File: src/rtl/uart_pkg.sv
// Shared UART definitions: transmitter state encoding, character-length codes
// and the default oversampling ratio.
package uart_pkg;

  localparam int DEFAULT_OVERSAMPLE = 16;

  typedef enum logic [2:0] {
    IDLE,
    START,
    DATA,
    PARITY,
    STOP
  } tx_state_e;

  localparam logic [1:0] DATA_BITS_5 = 2'b00;
  localparam logic [1:0] DATA_BITS_6 = 2'b01;
  localparam logic [1:0] DATA_BITS_7 = 2'b10;
  localparam logic [1:0] DATA_BITS_8 = 2'b11;

  // Parity over the active character bits only; odd parity inverts the XOR.
  function automatic logic calc_parity(input logic [7:0] data,
                                       input logic [1:0] data_bits,
                                       input logic       even);
    logic [7:0] mask;
    case (data_bits)
      DATA_BITS_5: mask = 8'h1F;
      DATA_BITS_6: mask = 8'h3F;
      DATA_BITS_7: mask = 8'h7F;
      DATA_BITS_8: mask = 8'hFF;
      default:     mask = 8'hFF;
    endcase
    return (^(data & mask)) ^ ~even;
  endfunction

endpackage

File: src/rtl/uart_tx_engine.sv
// UART transmitter: pops bytes from the TX FIFO and frames them as
// start / 5-8 data bits LSB first / optional parity / 1-2 stop bits.
module uart_tx_engine
  import uart_pkg::*;
#(
  parameter int OVERSAMPLE = DEFAULT_OVERSAMPLE
) (
  input  logic       clk,
  input  logic       reset,
  input  logic       s_tick,
  input  logic [7:0] fifo_data,
  input  logic       fifo_empty,
  output logic       fifo_rd,
  input  logic [1:0] data_bits,
  input  logic       parity_en,
  input  logic       parity_even,
  input  logic       stop2,
  input  logic       set_break,
  output logic       tx,
  output logic       tx_busy,
  output logic       tx_done_tick
);

  localparam int CW = $clog2(OVERSAMPLE);
  localparam logic [CW-1:0] TICK_LAST = CW'(OVERSAMPLE - 1);

  tx_state_e     state, state_n;
  logic [CW-1:0] tick_cnt, tick_n;
  logic [2:0]    bit_cnt, bit_n;
  logic          stop_ext, stop_ext_n;
  logic [7:0]    shreg, shreg_n;

  // Frame configuration captured at pop time.
  logic [2:0]    last_bit_q;
  logic          parity_en_q;
  logic          parity_q;
  logic          stop2_q;

  logic          load;
  logic          rd_n;
  logic          done_n;
  logic          tx_n;
  logic          bit_end;

  assign bit_end = s_tick && (tick_cnt == TICK_LAST);
  assign tx_busy = (state != IDLE);

  always_comb begin
    // NOTE: every combinational output gets a default first so no path leaves it unassigned (no latch).
    state_n    = state;
    tick_n     = s_tick ? tick_cnt + 1'b1 : tick_cnt;
    bit_n      = bit_cnt;
    stop_ext_n = stop_ext;
    shreg_n    = shreg;
    load       = 1'b0;
    rd_n       = 1'b0;
    done_n     = 1'b0;

    case (state)
      IDLE: begin
        tick_n     = '0;
        bit_n      = '0;
        stop_ext_n = 1'b0;
        if (!fifo_empty && !set_break) begin
          rd_n    = 1'b1;
          load    = 1'b1;
          shreg_n = fifo_data;
          state_n = START;
        end
      end
      START: begin
        if (bit_end) state_n = DATA;
      end
      DATA: begin
        if (bit_end) begin
          shreg_n = shreg >> 1;
          bit_n   = bit_cnt + 3'd1;
          if (bit_cnt == last_bit_q) state_n = parity_en_q ? PARITY : STOP;
        end
      end
      PARITY: begin
        if (bit_end) state_n = STOP;
      end
      STOP: begin
        // The extra bit stretches the stop phase to a second bit period.
        if (bit_end) begin
          if (stop2_q && !stop_ext) begin
            stop_ext_n = 1'b1;
          end else begin
            state_n = IDLE;
            done_n  = 1'b1;
          end
        end
      end
      default: state_n = IDLE;
    endcase

    // The line is registered from the current state, so it trails state by one clock.
    case (state)
      START:   tx_n = 1'b0;
      DATA:    tx_n = shreg[0];
      PARITY:  tx_n = parity_q;
      default: tx_n = 1'b1;
    endcase
    if (set_break) tx_n = 1'b0;
  end

  always_ff @(posedge clk) begin
    // NOTE: non-blocking assignments so every register samples the pre-edge values.
    if (reset) begin
      state        <= IDLE;
      tick_cnt     <= '0;
      bit_cnt      <= '0;
      stop_ext     <= 1'b0;
      shreg        <= '0;
      last_bit_q   <= '0;
      parity_en_q  <= 1'b0;
      parity_q     <= 1'b0;
      stop2_q      <= 1'b0;
      fifo_rd      <= 1'b0;
      tx_done_tick <= 1'b0;
      tx           <= 1'b1;
    end else begin
      state        <= state_n;
      tick_cnt     <= tick_n;
      bit_cnt      <= bit_n;
      stop_ext     <= stop_ext_n;
      shreg        <= shreg_n;
      fifo_rd      <= rd_n;
      tx_done_tick <= done_n;
      tx           <= tx_n;
      if (load) begin
        last_bit_q  <= {1'b0, data_bits} + 3'd4;
        parity_en_q <= parity_en;
        parity_q    <= calc_parity(fifo_data, data_bits, parity_even);
        stop2_q     <= stop2;
      end
    end
  end

endmodule

File: config.mk
export PLATFORM = ihp-sg13g2
export DESIGN_NAME = uart_tx_engine
export DESIGN_NICKNAME = d
export VERILOG_FILES = /design/src/rtl/uart_pkg.sv /design/src/rtl/uart_tx_engine.sv
export SDC_FILE = /design/constraint.sdc
export NUM_CORES = 1
export LEC_CHECK = 0
export BUFFER_PORTS_ARGS = -buffer_cell sg13g2_buf_2
export CAP_MARGIN = 20
export CORE_AREA = 18 18 87 90
export CTS_BUF_LIST = sg13g2_buf_8
export DETAILED_ROUTE_END_ITERATION = 8
export DIE_AREA = 0 0 105 108
export PLACE_DENSITY = 0.85
export SETUP_SLACK_MARGIN = 0.3
export SLEW_MARGIN = 20
export SYNTH_ARGS = -nofsm -noshare
export SYNTH_HDL_FRONTEND = slang
export SYNTH_SLANG_ARGS = --single-unit
File: constraint.sdc
create_clock -name clk -period 2.3 [get_ports clk]
set_input_delay 0.115 -clock clk [delete_from_list [all_inputs] [get_ports clk]]
set_output_delay 0.115 -clock clk [all_outputs]
set_load 0.1 [all_outputs]
File: ihp-sg13g2_excerpts/config.mk
# Some lines of ihp-sg13g2/config.mk
# The design's config.mk overrides what is set with ?=.
export DONT_USE_CELLS += \
sg13g2_lgcp_1 \
sg13g2_sighold \
sg13g2_slgcp_1 \
sg13g2_dfrbp_2
export IO_PLACER_V ?= Metal2
export IO_PLACER_H ?= Metal3
export MIN_ROUTING_LAYER    ?= Metal2
export MAX_ROUTING_LAYER    ?= Metal5
File: ihp-sg13g2_excerpts/tech.lef
# Some lines of ihp-sg13g2/lef/sg13g2_tech.lef
LAYER Metal2
  TYPE ROUTING ;
  DIRECTION VERTICAL ;
  PITCH 0.48 ;
  WIDTH 0.20 ;
END Metal2
LAYER Metal3
  TYPE ROUTING ;
  DIRECTION HORIZONTAL ;
  PITCH 0.42 ;
  WIDTH 0.20 ;
END Metal3
LAYER Metal4
  TYPE ROUTING ;
  DIRECTION VERTICAL ;
  PITCH 0.48 ;
  WIDTH 0.20 ;
END Metal4
LAYER Metal5
  TYPE ROUTING ;
  DIRECTION HORIZONTAL ;
  PITCH 0.42 ;
  WIDTH 0.20 ;
END Metal5
# Some lines of ihp-sg13g2/lef/sg13g2_stdcell.lef
SITE CoreSite
  CLASS CORE ;
  SIZE 0.48 BY 3.78 ;
END CoreSite
File: ihp-sg13g2_excerpts/setRC.tcl
# Some lines of ihp-sg13g2/setRC.tcl
# Resistance in kohm and capacitance in pF, per um of wire. Final timing uses extracted values instead.
set_layer_rc -layer Metal2 -resistance 2.53519E-03 -capacitance 1.69121E-04
set_layer_rc -layer Metal3 -resistance 1.54329E-03 -capacitance 1.82832E-04
set_layer_rc -layer Metal4 -resistance 6.31424E-04 -capacitance 1.66454E-04
set_layer_rc -layer Metal5 -resistance 6.84051E-04 -capacitance 8.57431E-05
set_wire_rc -signal -resistance 2.07259E-03 -capacitance 1.73072E-04
set_wire_rc -clock -resistance 2.48603E-03 -capacitance 1.44812E-04
File: ihp-sg13g2_excerpts/cells.lib
/* An excerpt, not the whole library; the values are those that the flow read. Cells: for some kinds
   of gate, the type with the most instances after synthesis (run 1). Some cells of the worst setup
   path after synthesis (run 1) are included. Delay tables are given for some arcs of that path, cut
   to the rows and columns near its slews and loads. Everything else is left out. */
/* ihp-sg13g2/lib/sg13g2_stdcell_typ_1p20V_25C.lib */
library (sg13g2_stdcell_typ_1p20V_25C) {
  delay_model : table_lookup;
  capacitive_load_unit (1,pf);
  leakage_power_unit : "1pW";
  time_unit : "1ns";
  voltage_unit : "1V";
  input_threshold_pct_fall : 50;
  input_threshold_pct_rise : 50;
  nom_temperature : 25;
  nom_voltage : 1.2;
  output_threshold_pct_fall : 50;
  output_threshold_pct_rise : 50;
  slew_lower_threshold_pct_fall : 20;
  slew_lower_threshold_pct_rise : 20;
  slew_upper_threshold_pct_fall : 80;
  slew_upper_threshold_pct_rise : 80;
  operating_conditions (sg13g2_stdcell_typ_1p20V_25C) {
    process : 1;
    temperature : 25;
    voltage : 1.2;
  }
  lu_table_template (TIMING_DELAY_7x7ds1) {
    variable_1 : input_net_transition;
    variable_2 : total_output_net_capacitance;
  }
  cell (sg13g2_a21oi_1) {
    area : 9.072;
    cell_leakage_power : 114.477;
    pin (Y) {
      direction : "output";
      function : "!((A1*A2)+B1)";
    }
    pin (A1) {
      direction : "input";
      capacitance : 0.00301392;
    }
    pin (A2) {
      direction : "input";
      capacitance : 0.00304949;
    }
    pin (B1) {
      direction : "input";
      capacitance : 0.00287829;
    }
  }
  cell (sg13g2_buf_1) {
    area : 7.2576;
    pin (X) {
      direction : "output";
      function : "A";
      timing () {
        related_pin : "A";
        timing_sense : positive_unate;
        timing_type : combinational;
        cell_fall (TIMING_DELAY_7x7ds1) {
          index_1 ("0.0186, 0.0966");
          index_2 ("0.001, 0.0234");
          values ( \
            "0.0526983, 0.107891", \
            "0.0854813, 0.142136" \
          );
        }
      }
    }
    pin (A) {
      direction : "input";
      capacitance : 0.00226339;
    }
  }
  cell (sg13g2_dfrbpq_1) {
    area : 48.9888;
    cell_leakage_power : 510.516;
    pin (Q) {
      direction : "output";
      function : "IQ";
      timing () {
        related_pin : "CLK";
        timing_sense : non_unate;
        timing_type : rising_edge;
        cell_fall (TIMING_DELAY_7x7ds1) {
          index_1 ("0.0186, 0.0966");
          index_2 ("0.001, 0.0234");
          values ( \
            "0.154285, 0.209118", \
            "0.191894, 0.246853" \
          );
        }
      }
    }
    pin (CLK) {
      direction : "input";
      capacitance : 0.00276968;
    }
    pin (D) {
      direction : "input";
      capacitance : 0.00141962;
    }
    pin (RESET_B) {
      direction : "input";
      capacitance : 0.00508666;
    }
    ff (IQ,IQN) {
      clear : "RESET_B'";
      clocked_on : "CLK";
      next_state : "D";
    }
  }
  cell (sg13g2_nand2b_1) {
    area : 9.072;
    pin (Y) {
      direction : "output";
      function : "!(!A_N*B)";
      timing () {
        related_pin : "A_N";
        timing_sense : positive_unate;
        timing_type : combinational;
        cell_fall (TIMING_DELAY_7x7ds1) {
          index_1 ("0.0186, 0.0966");
          index_2 ("0.039, 0.0648, 0.108, 0.18");
          values ( \
            "0.222765, 0.32854, 0.505194, 0.799829", \
            "0.25572, 0.361616, 0.538731, 0.83314" \
          );
        }
      }
    }
    pin (A_N) {
      direction : "input";
      capacitance : 0.00224218;
    }
    pin (B) {
      direction : "input";
      capacitance : 0.00302537;
    }
  }
  cell (sg13g2_nor2_1) {
    area : 7.2576;
    cell_leakage_power : 82.9235;
    pin (Y) {
      direction : "output";
      function : "!(A+B)";
      timing () {
        related_pin : "A";
        timing_sense : negative_unate;
        timing_type : combinational;
        cell_fall (TIMING_DELAY_7x7ds1) {
          index_1 ("0.0966, 0.174, 0.3294");
          index_2 ("0.001, 0.0234");
          values ( \
            "0.0514367, 0.123247", \
            "0.0665129, 0.158645", \
            "0.0866908, 0.21205" \
          );
        }
      }
    }
    pin (A) {
      direction : "input";
      capacitance : 0.00304068;
    }
    pin (B) {
      direction : "input";
      capacitance : 0.00291906;
    }
  }
  cell (sg13g2_or2_1) {
    area : 9.072;
    pin (X) {
      direction : "output";
      function : "(A+B)";
      timing () {
        related_pin : "B";
        timing_sense : positive_unate;
        timing_type : combinational;
        cell_fall (TIMING_DELAY_7x7ds1) {
          index_1 ("0.0186, 0.0966");
          index_2 ("0.001, 0.0234");
          values ( \
            "0.0860163, 0.150795", \
            "0.117977, 0.183621" \
          );
        }
      }
    }
    pin (A) {
      direction : "input";
      capacitance : 0.00246875;
    }
    pin (B) {
      direction : "input";
      capacitance : 0.00229712;
    }
  }
}
# == The excerpt's cells in the synthesized netlist (run 1) ==
# synth_cells_by_type
cell,count,total_area_um2
dfrbpq_1,28,1371.7
nor2_1,19,137.9
a21oi_1,13,117.9
nand2b_1,3,27.2
buf_1,2,14.5
or2_1,1,9.1
types not in the excerpt (28),105,1255.5
total,171,2933.8

# == Worst setup path after synthesis (run 1), arc by arc ==
# Ideal clock, no wire load.
# synth_path_start
path_kind,register to register
launch_clock_arrival_ns,0.0000
# synth_arcs
cell,pins,edges,input_transition_ns,load_cap_pF,cell_delay_ns,t_out_ns
dfrbpq_1,CLK -> Q,rise -> fall,0.0000,0.0226,0.1981,0.1981
or2_1,B -> X,fall -> fall,0.0764,0.0022,0.1133,0.3114
buf_1,A -> X,fall -> fall,0.0269,0.0192,0.1012,0.4126
nand2b_1,A_N -> Y,fall -> fall,0.0677,0.1029,0.5053,0.9179
nand2_1,B -> Y,fall -> rise,0.5778,0.0150,0.2166,1.1344
nor2_1,A -> Y,rise -> fall,0.1768,0.0014,0.0686,1.2031
# synth_path_end
arrival_time_ns,1.2031
t_required_ns,2.1736
path_slack_ns,0.9705

==> results.txt, run 1 <==
Status: completed
Share of layout cells above drive strength 1: 21.27%
WL Metal2: 2763 um
Detail Route Antenna Nets: 0
Internal power: 0.0008794 W
CTS sink count: 28
Die X: 105 um
Num ports: 22
Iteration-0 DRC count of the detailed router: 99
WL/cell: 21.90 um
Die H: 108 um
Final Hold Viols: 0
Final HPWL DP: 3912 um
Crit-path max FO: 7
DR vias/cell: 5.869
Largest net degree at the start of global routing: 9
Hold Path Sink: fifo_rd
TritonCTS Buffers: 5
Yosys warnings: 1
Postcts setup bufs: 0
Reg clk slew, reported paths: 0.03 ns
Num rows: 18
Crit share post-route: 57.52%
Max-fanout violation count: 0
TritonCTS clock tree: done
Hold Path Class: primary input to flop
Endpoints failing setup: 0
RSZ-0062 raised after global routing: no
VDD IR max: 2778 uV
Avg Cell Area, Syn: 17.16 um2
Switch Pwr: 0.0001754 W
Fillers: 228
Initial Util: 62.82%
CP max-delay cell: dfrbpq_1
Synthesized cell area: 2934 um2
Number of remaining DRC errors: 0
Clk pwr share: 25.4%
Reg2Reg Depth: 6
Overall power: 0.001055 W
Post_cts resized: 0
Critical Path RT: 2.31 ns
Clock root cell: buf_8
Total track usage: 6.173%
Clk_skew: 0.002417 ns
Setup_tns: 0 ns
Placed insts: 216
CTS HTree Levels: 2
Clock Latency Late Sink: 0.14 ns
CP top delay family: simple AND/OR/NAND/NOR gates
Slowest cell delay on critical path: 0.24 ns
Minimum clock period: 1.323 ns
Cells after synthesis: 171
Global-route wire length before repair: 7776 um
CTS Buffer Depth: 2
FMAX: 0.7558 GHz
Metal4 wire len: 203 um
Worst R2R End: shreg[0]
Combinational share of power: 9.2%
Buf/Inv on CP: 1
Non-Filler Instances: 221
Die area: 11340 um2
Max_cap viols: 0
Initial antenna violation count: 0
Hold path depth: 2
Seq pwr share: 65.4%
Net Sw Frac: 16.63%
Vias: 1297
Vias in the first global route: 1220
Worst EP arrival: 1.34 ns
Final nets: 241
Core area: 4670 um2
Reg-to-reg critical path startpoint: state[1]
Sequential fraction of the synthesis area: 46.76%
Post-Route WL: 4839 um
Worst R2R Setup Slack: 0.98 ns
Hold buffer count at CTS: 0
Gp weighted congestion: 0.4762
CP Capture Type: flop
Port bufs: 21
DR pass1 iterations: 4
Metal3 Routed Length: 1872 um
Pwr dens: 316.2 nW/um2
CP Cell Sequence: nor2b_1, and2_1, buf_1, mux2_2, nor2_1, nor3_2
Leak Pwr: 99.43 nW
Diode count: 0
Grt total ovfl: 0
Placed Area: 3219 um2
Area growth from synthesis to layout: 13.73%
Max Slew Vio Count: 0
Worst Tran Pin Value: 0.2225 ns
Yosys reg bits: 28
Startpoint types: flop
Synth cell types: 34
TAP cells: 0
Post-route cell area: 3337 um2
Crit Path Class: flop to flop
Hold path start: reset
Max-slew headroom: 91.13%
Yosys cell counts:
library cell | count | area [um2]
or4_1 | 2 | 29.03
and3_1 | 1 | 12.70
a221oi_1 | 2 | 29.03
nand4_1 | 1 | 10.89
or2_1 | 1 | 9.072
xor2_1 | 4 | 58.06
a21o_1 | 1 | 12.70
inv_1 | 6 | 32.66
nand3_1 | 8 | 72.58
buf_8 | 4 | 94.35
nand2_2 | 1 | 10.89
buf_4 | 2 | 29.03
o21ai_1 | 4 | 36.29
nand3b_1 | 1 | 12.70
a21o_2 | 1 | 14.52
nand2_1 | 13 | 94.35
mux2_2 | 2 | 39.92
and4_2 | 1 | 16.33
xnor2_1 | 10 | 145.2
nor3_1 | 5 | 45.36
buf_1 | 2 | 14.52
dfrbpq_1 | 28 | 1372
nor2b_1 | 4 | 36.29
mux2_1 | 6 | 108.9
nor2_2 | 8 | 87.09
a21oi_1 | 13 | 117.9
a22oi_1 | 3 | 32.55
nor2_1 | 19 | 137.9
and2_1 | 4 | 36.29
nor3_2 | 7 | 114.3
tiehi | 1 | 7.258
nand2b_1 | 3 | 27.22
nor4_1 | 2 | 21.77
a21oi_2 | 1 | 14.52
routing by layer:
layer | up-vias | GRT usage (%) | share of wire, %
Metal5 | - | 0 | 0
Metal1 | 679 | - | -
Metal4 | 0 | 0.08224 | 4.2
Metal2 | 570 | 17.11 | 57
Metal3 | 48 | 8.428 | 39
layout by cell type, fill, tap and decap left out:
| cell | instances |
|---|---|
| buf_1 | 5 |
| nand2_2 | 1 |
| nand2b_1 | 3 |
| nor3_1 | 5 |
| nand2_1 | 13 |
| a22oi_1 | 3 |
| nor2_2 | 8 |
| dfrbpq_1 | 28 |
| nor2b_1 | 4 |
| or2_1 | 1 |
| buf_8 | 5 |
| nor4_1 | 2 |
| nand4_1 | 1 |
| nor3_2 | 7 |
| xor2_1 | 4 |
| o21ai_1 | 4 |
| a21o_2 | 1 |
| a21o_1 | 1 |
| nand3b_1 | 1 |
| a221oi_1 | 2 |
| nand3_1 | 8 |
| xnor2_1 | 10 |
| mux2_2 | 2 |
| a21oi_1 | 13 |
| or4_1 | 2 |
| a21oi_2 | 1 |
| tiehi | 28 |
| and4_2 | 1 |
| and3_1 | 1 |
| mux2_1 | 6 |
| inv_1 | 6 |
| nor2_1 | 19 |
| and2_1 | 4 |
| buf_2 | 21 |
worst max path at each step:
stage,startpoint,to,cells after the start,slack [ns]
3_5_place_dp,state[1],shreg[0],6,1.01
6_report,state[1],shreg[0],6,0.98
5_1_grt,state[1],shreg[0],6,0.89
2_1_floorplan,state[0],tick_cnt[0],5,0.97
3_3_place_gp,state[1],shreg[0],6,1.11
4_1_cts,state[1],shreg[0],6,1.0
power groups by stage:
stage | combinational (W) | sequential (W) | clock, W
after global placement | 0.0000914 | 0.000695 | 0
after floorplan | 0.0000657 | 0.000700 | 0
after detailed placement | 0.0000954 | 0.000696 | 0
final | 0.0000969 | 0.000690 | 0.000268
after CTS | 0.0000959 | 0.000690 | 0.000272
after global routing | 0.000106 | 0.000691 | 0.000292
kinds of logic (layout without fill, tap and decap cells):
group / after synthesis / in the layout / share of synthesized area, %
xor+xnor: 14 / 14 / 6.927
flops: 28 / 28 / 46.76
other cells: 1 / 28 / 0.2474
mux: 8 / 8 / 5.071
simple gates: 81 / 81 / 26.41
compound gates: 25 / 25 / 8.778
buf+inv: 14 / 37 / 5.813
flip-flops by register name, summed over array words and instances (netlist names):
signal and cells:
parity_en_q 1, tx 1, bit_cnt 3, last_bit_q 3, stop_ext 1, fifo_rd 1, shreg 8, parity_q 1
stop2_q 1, tx_done_tick 1, state 3, tick_cnt 4
through the flow:
step / setup WS (ns) / hold slack (ns) / utilization [%]
after global placement: 1.111 / 0.2761 / 68.92
final: 0.9770 / 0.1343 / 71.45
after detailed placement: 1.006 / 0.2810 / 68.92
after floorplan: 0.9705 / 0.1795 / -
after global routing: 0.8917 / 0.1373 / 71.45
after CTS: 0.9965 / 0.1270 / 71.45
worst register-to-register path: cells and delay by family (launching register included):
family,cells,stage delay (ns)
buffers and inverters,1,0.19
AND/OR/NAND/NOR,4,0.54
multiplexers,1,0.22
flip-flops,1,0.24
layout make-up:
cell class	count	area, um2	area share [%]
clock buffers	5	117.9	3.535
inverters	6	32.66	0.9788
multi-input cells	128	1384	41.49
flip-flops and latches	28	1372	41.11
tie cells	28	203.2	6.090
repair buffers	26	226.8	6.797
No activity file was read; power rests on OpenSTA's default activity.
==> run 2, diff against run 1 <==
CORE_AREA = 18 18 90 93   (was 18 18 87 90)
DIE_AREA = 0 0 108 111   (was 0 0 105 108)
PLACE_DENSITY = 0.79   (was 0.85)
clock period = 1.4 ns   (was 2.3 ns; I/O delays follow)
==> run 2 against run 1 <==
Effect of this change: clock-buffer cell count is the same; flip-flop and latch count is the same; first-iteration DRC count shrank 10%; utilization shrank 3.9 points; total power grew 66%; non-clock buffer count grew 9; combinational power grew 69%; sequential share of layout area shrank 1.2 points; critical path depth shrank 1; worst hold slack lost 0.033 ns; final area grew 3.9%; clock skew grew 0.0021 ns; largest cell class unchanged; highest routed layer is now Metal5.
==> results.txt, run 2 (same netlist as run 1, synthesis figures left out) <==
Status: completed
Minimum clock period: 1.060 ns (-0.2632 ns)
Num ports: 22 (unchanged)
Endpoints failing setup: 0 (unchanged)
Max-fanout violation count: 0 (unchanged)
Crit share post-route: 75.70% (+18 points)
Core area: 5137 um2 (+10%)
Final core utilization: 67.50% (-3.9 points)
Total track usage: 5.786% (-0.39 points)
Vias: 1308 (+0.85%)
TritonCTS Buffers: 5 (unchanged)
Placed Area: 3228 um2 (+0.28%)
Share of layout cells above drive strength 1: 26.18% (+4.9 points)
Initial Util: 57.12% (-5.7 points)
Num rows: 19 (+1)
Slowest cell delay on critical path: 0.21 ns (-0.03 ns)
Clk_skew: 0.004516 ns (+0.002098 ns)
Setup_tns: 0 ns (unchanged)
Critical Path RT: 1.40 ns (-0.91 ns)
Max-slew headroom: 90.54% (-0.58 points)
Biggest regs: shreg: 8 flops, tick_cnt: 4 flops
Initial antenna violation count: 0 (unchanged)
Die H: 111 um (+2.8%)
Final HPWL DP: 3690 um (-5.7%)
Clock root cell: buf_8
Vias in the first global route: 1346 (+10%)
Reg clk slew, reported paths: 0.03 ns (about the same)
CTS sink count: 28 (unchanged)
Area growth from synthesis to layout: 18.18%
TritonCTS clock tree: done
Overall power: 0.001756 W (+66%)
Port bufs: 21 (unchanged)
Biggest register: shreg
Flip-flop count of the largest register after layout: 8 (unchanged)
Global-route wire length before repair: 7869 um (+1.2%)
Post-Route WL: 4829 um (-0.21%)
Number of remaining DRC errors: 0 (unchanged)
FMAX: 0.9435 GHz (+25%)
CP Capture Type: flop
Leak Pwr: 121.5 nW (+22%)
Grt total ovfl: 0 (unchanged)
Largest net degree at the start of global routing: 9 (unchanged)
Max Slew Vio Count: 0 (unchanged)
Reg2Reg Depth: 5 (-1)
Diode count: 0 (unchanged)
Final nets: 250 (+3.7%)
TAP cells: 0 (unchanged)
DR pass1 iterations: 4 (unchanged)
Die area: 11990 um2 (+5.7%)
Hold Slack: 0.1010 ns (-0.03329 ns)
Most frequent cells in the layout: 28 x tiehi, 21 x dfrbpq_1, 21 x buf_2
Hold path depth: 2 (unchanged)
Hold Path Class: primary input to flop
Commonest non-fill, non-tap cell in the layout: tiehi
Max_cap viols: 0 (unchanged)
Clock Latency Late Sink: 0.14 ns (about the same)
RSZ-0062 raised after global routing: yes
WL/cell: 20.73 um (-5.3%)
Startpoint types: flop
CTS HTree Levels: 2 (unchanged)
Crit-path max FO: 5 (-2)
Worst Tran Pin Value: 0.2371 ns (+0.01462 ns)
DR vias/cell: 5.614 (-4.3%)
Post-route cell area: 3467 um2 (+3.9%)
CP Cell Sequence: and4_2, and2_2, buf_1, a21oi_1, nor4_1
CTS Buffer Depth: 2 (unchanged)
Crit Path Class: flop to flop
Final Hold Viols: 0 (unchanged)
Detail Route Antenna Nets: 0 (unchanged)
Gp weighted congestion: 0.4731 (-0.65%)
VDD IR max: 14240 uV (+410%)
CP max-delay cell: and4_2
Iteration-0 DRC count of the detailed router: 89 (-10%)
Pwr dens: 506.5 nW/um2 (+60%)
Die X: 108 um (+2.9%)
Worst EP arrival: 1.06 ns (-0.28 ns)
[run 2: cell count changes in the layout (fill, tap and decap cells not counted), sizes merged]
| cell | before | now |
|---|---|---|
| inv | 6 | 9 |
| buf | 31 | 40 |
[run 2: worst paths after layout]
check                                  from        to  slack [ns]
worst max register to register  tick_cnt[2]  state[1]        0.34
worst min register to register     stop_ext  stop_ext        0.29
worst max-delay path            tick_cnt[2]  state[1]        0.34
worst min-delay path              set_break        tx        0.10
[run 2: repair_timing]
item | in CTS | in global routing
setup buffers | 1 | 8
endpoints found under the setup margin | 9 | 13
pin swaps | 1 | 6
hold buffers | 0 | 0
resized for setup | 4 | 9
[run 2: area by class of cell]
type / instances / area [um2]
tie cells: 28 / 203.2
clock inverters: 3 / 16.33
inverters: 6 / 32.66
clock buffers: 5 / 117.9
repair buffers: 35 / 315.7
flip-flops and latches: 28 / 1384
fillers: 257 / 1669
multi-input cells: 128 / 1397
[run 2: layer usage]
| layer | up-vias | track usage (%) | share of wire [%] | wire (um) |
|---|---|---|---|---|
| Metal5 | - | 0 | 0.33 | 16 |
| Metal4 | 2 | 0 | 3.9 | 189 |
| Metal3 | 46 | 8.153 | 40 | 1924 |
| Metal2 | 564 | 16.23 | 56 | 2698 |
| Metal1 | 696 | - | - | - |
[run 2: worst max-delay path, delay by kind of cell (launching register included)]
kind	cells	cell delay, ns
flops	1	0.19
compound gates	1	0.10
simple gates	3	0.48
buf+inv	1	0.13
[run 2: metrics by stage]
stage	std cells	setup slack, ns
final	233	0.3402
after global routing	233	0.2694
after CTS	225	0.3115
after detailed placement	216	0.2357
after global placement	216	0.2763
after floorplan	198	0.2053
[run 2: power by group]
| part | total (W) | internal [W] | switching, W |
|---|---|---|---|
| registers | 0.00114 | 0.00112 | 0.0000141 |
| logic | 0.000164 | 0.0000647 | 0.0000991 |
| clock network | 0.000457 | 0.000270 | 0.000187 |
==> run 3, diff against run 2 <==
CORE_AREA = 18 18 94 97   (was 18 18 90 93)
DIE_AREA = 0 0 112 115   (was 0 0 108 111)
PLACE_DENSITY = 0.74   (was 0.79)
clock period = 0.95 ns   (was 1.4 ns; I/O delays follow)
==> run 3 against run 2 <==
Effect of this change: the run now ends with negative setup slack unresolved; clock skew is 0.00066 ns lower; critical path depth is 1 higher; first-iteration DRC count is 34% higher; total power is 53% higher; worst setup slack worse by 0.41 ns; register-to-register slack worse by 0.41 ns; clock-buffer cell count stayed put; non-clock buffer count is 38 higher; combinational power is 96% higher; sequential power is 46% higher; clock power is 51% higher; largest cell class unchanged.
==> results.txt, run 3 (same netlist as run 1, synthesis figures left out) <==
Hold Path Sink: stop2_q
Reg-to-reg critical path startpoint: tick_cnt[2]
Initial Util: 51.50% (-5.6 points)
Initial antenna violation count: 0 (unchanged)
Vias in the first global route: 1486 (+10%)
Worst Tran Pin Value: 0.2604 ns (+0.02328 ns)
Leak Pwr: 135.7 nW (+12%)
Crit share post-route: 107.5% (+32 points)
Combinational share of power: 12.0% (+2.7 points)
Global-route wire length before repair: 9244 um (+17%)
TAP cells: 0 (unchanged)
Post-route cell area: 4059 um2 (+17%)
Clk pwr share: 25.6% (-0.4 points)
Num rows: 20 (+1)
Total track usage: 6.681% (+0.89 points)
Grt total ovfl: 0 (unchanged)
Core area: 5697 um2 (+11%)
Area growth from synthesis to layout: 38.34%
Net Sw Frac: 18.21% (+1.1 points)
Internal power: 0.002196 W (+51%)
Max-fanout violation count: 0 (unchanged)
Final nets: 288 (+15%)
Port bufs: 21 (unchanged)
Reg clk slew, reported paths: 0.03 ns (about the same)
Clock Latency Late Sink: 0.15 ns (about the same)
VDD IR max: 10850 uV (-24%)
Clock root cell: buf_8
Endpoints failing setup: 11 (+11)
DR pass1 iterations: 4 (unchanged)
Pwr dens: 661.5 nW/um2 (+31%)
Post-Route WL: 6128 um (+27%)
Hold path start: stop2
Placed Area: 3384 um2 (+4.8%)
Share of layout cells above drive strength 1: 38.75% (+13 points)
Vias: 1500 (+15%)
Biggest regs: shreg: 8 flops, tick_cnt: 4 flops
Hold Path Class: primary input to flop
Setup WS post-layout: -0.07091 ns (-0.4111 ns)
WL Metal2: 3409 um (+26%)
DP Worst Slack: -0.07482 ns (-0.3105 ns)
CTS HTree Levels: 2 (unchanged)
Metal4 wire len: 406 um (+110%)
Crit Path Class: flop to flop
Crit-path max FO: 4 (-1)
Detail Route Antenna Nets: 0 (unchanged)
Most frequent cells in the layout: 35 x buf_1, 29 x buf_2, 28 x tiehi
Max-slew headroom: 89.61% (-0.93 points)
Setup_tns: -0.4787 ns (-0.4787 ns)
Die H: 115 um (+3.6%)
Failing checks: negative setup slack
Critical Path RT: 0.97 ns (-0.43 ns)
Final Hold Viols: 0 (unchanged)
FMAX: 0.9795 GHz (+3.8%)
Worst R2R End: bit_cnt[0]
Iteration-0 DRC count of the detailed router: 119 (+34%)
Biggest register: shreg
Status: complete, but fails checks
Number of remaining DRC errors: 0 (unchanged)
Die X: 112 um (+3.7%)
Max Slew Vio Count: 0 (unchanged)
Hold path depth: 3 (+1)
Final HPWL DP: 4253 um (+15%)
TritonCTS Buffers: 5 (unchanged)
Minimum clock period: 1.021 ns (-0.03893 ns)
Worst R2R Setup Slack: -0.07 ns (-0.41 ns)
Metal3 Routed Length: 2312 um (+20%)
CTS sink count: 28 (unchanged)
Die area: 12880 um2 (+7.4%)
Clk_skew: 0.003858 ns (-0.0006579 ns)
Seq pwr share: 62.3% (-2.3 points)
WL/cell: 22.61 um (+9.1%)
Num ports: 22 (unchanged)
Switch Pwr: 0.0004888 W (+63%)
Overall power: 0.002685 W (+53%)
Commonest non-fill, non-tap cell in the layout: buf_1
Startpoint types: flop
DR vias/cell: 5.535 (-1.4%)
RSZ-0062 raised after global routing: yes
TritonCTS clock tree: done
Max_cap viols: 0 (unchanged)
Reg2Reg Depth: 6 (+1)
CTS Buffer Depth: 2 (unchanged)
Gp weighted congestion: 0.4866 (+2.9%)
Largest net degree at the start of global routing: 9 (unchanged)
CP Capture Type: flop
Diode count: 0 (unchanged)
Worst EP arrival: 1.05 ns (about the same)
Flip-flop count of the largest register after layout: 8 (unchanged)
==> run 3: cell types whose count changed in the layout (fill, tap and decap cells not counted), moves of 6 or more <==
cell,change
buf_1,+23
nor2_1,-11
nor2_2,+11
buf_2,+8
buf_8,+6
nand2_1,-6
nand2_2,+6
==> run 3: timing repair <==
action	4_1_cts	5_1_grt
hold buffers	0	0
endpoints found under the setup margin	29	29
setup buffers	14	14
pin swaps	21	16
resized for setup	36	23
==> run 3: cell type report <==
| class | count | area, um2 |
|---|---|---|
| fillers | 243 | 1638 |
| multi-input cells | 128 | 1524 |
| flip-flops and latches | 28 | 1384 |
| repair buffers | 73 | 772.9 |
| tie cells | 28 | 203.2 |
| clock buffers | 5 | 117.9 |
| inverters | 6 | 39.92 |
| clock inverters | 3 | 16.33 |
==> run 3: worst max-delay path, stage by stage, from the launching register on <==
cell      delay, ns
dfrbpq_1       0.18
and4_2         0.19
and2_2         0.13
buf_1          0.09
mux2_2         0.18
a22oi_1        0.08
nor2_1         0.05
==> run 3: stage by stage <==
stage	hold slack (ns)	instances	utilization [%]
5_1_grt	0.07328	271	71.24
3_5_place_dp	0.2285	235	59.39
3_3_place_gp	0.2229	235	59.39
4_1_cts	0.07240	257	67.23
6_report	0.07579	271	71.24
2_1_floorplan	0.1120	198	-
==> run 3: worst max-delay path by stage <==
stage,end,from,depth (start not counted),slack (ns)
finish,bit_cnt[0],tick_cnt[2],6,-0.07
global route,bit_cnt[0],tick_cnt[2],6,-0.11
CTS,shreg[2],tick_cnt[2],5,-0.03
detailed placement,bit_cnt[2],tick_cnt[2],5,-0.07
global placement,bit_cnt[2],tick_cnt[2],5,-0.03
floorplan,stop_ext,state[2],5,-0.24
==> run 3: power groups by stage <==
stage	sequential (W)	clock [W]	combinational (W)
CTS	0.00167	0.000703	0.000279
global route	0.00168	0.000743	0.000349
global placement	0.00168	0	0.000231
finish	0.00167	0.000689	0.000322
detailed placement	0.00169	0	0.000240
floorplan	0.00170	0	0.000161
==> run 3: routing by layer <==
metal	track usage, %	up-vias	part of all wire [%]
Metal1	-	778	-
Metal3	8.773	52	38
Metal4	0.4272	0	6.6
Metal5	0	-	0
Metal2	19.11	670	56
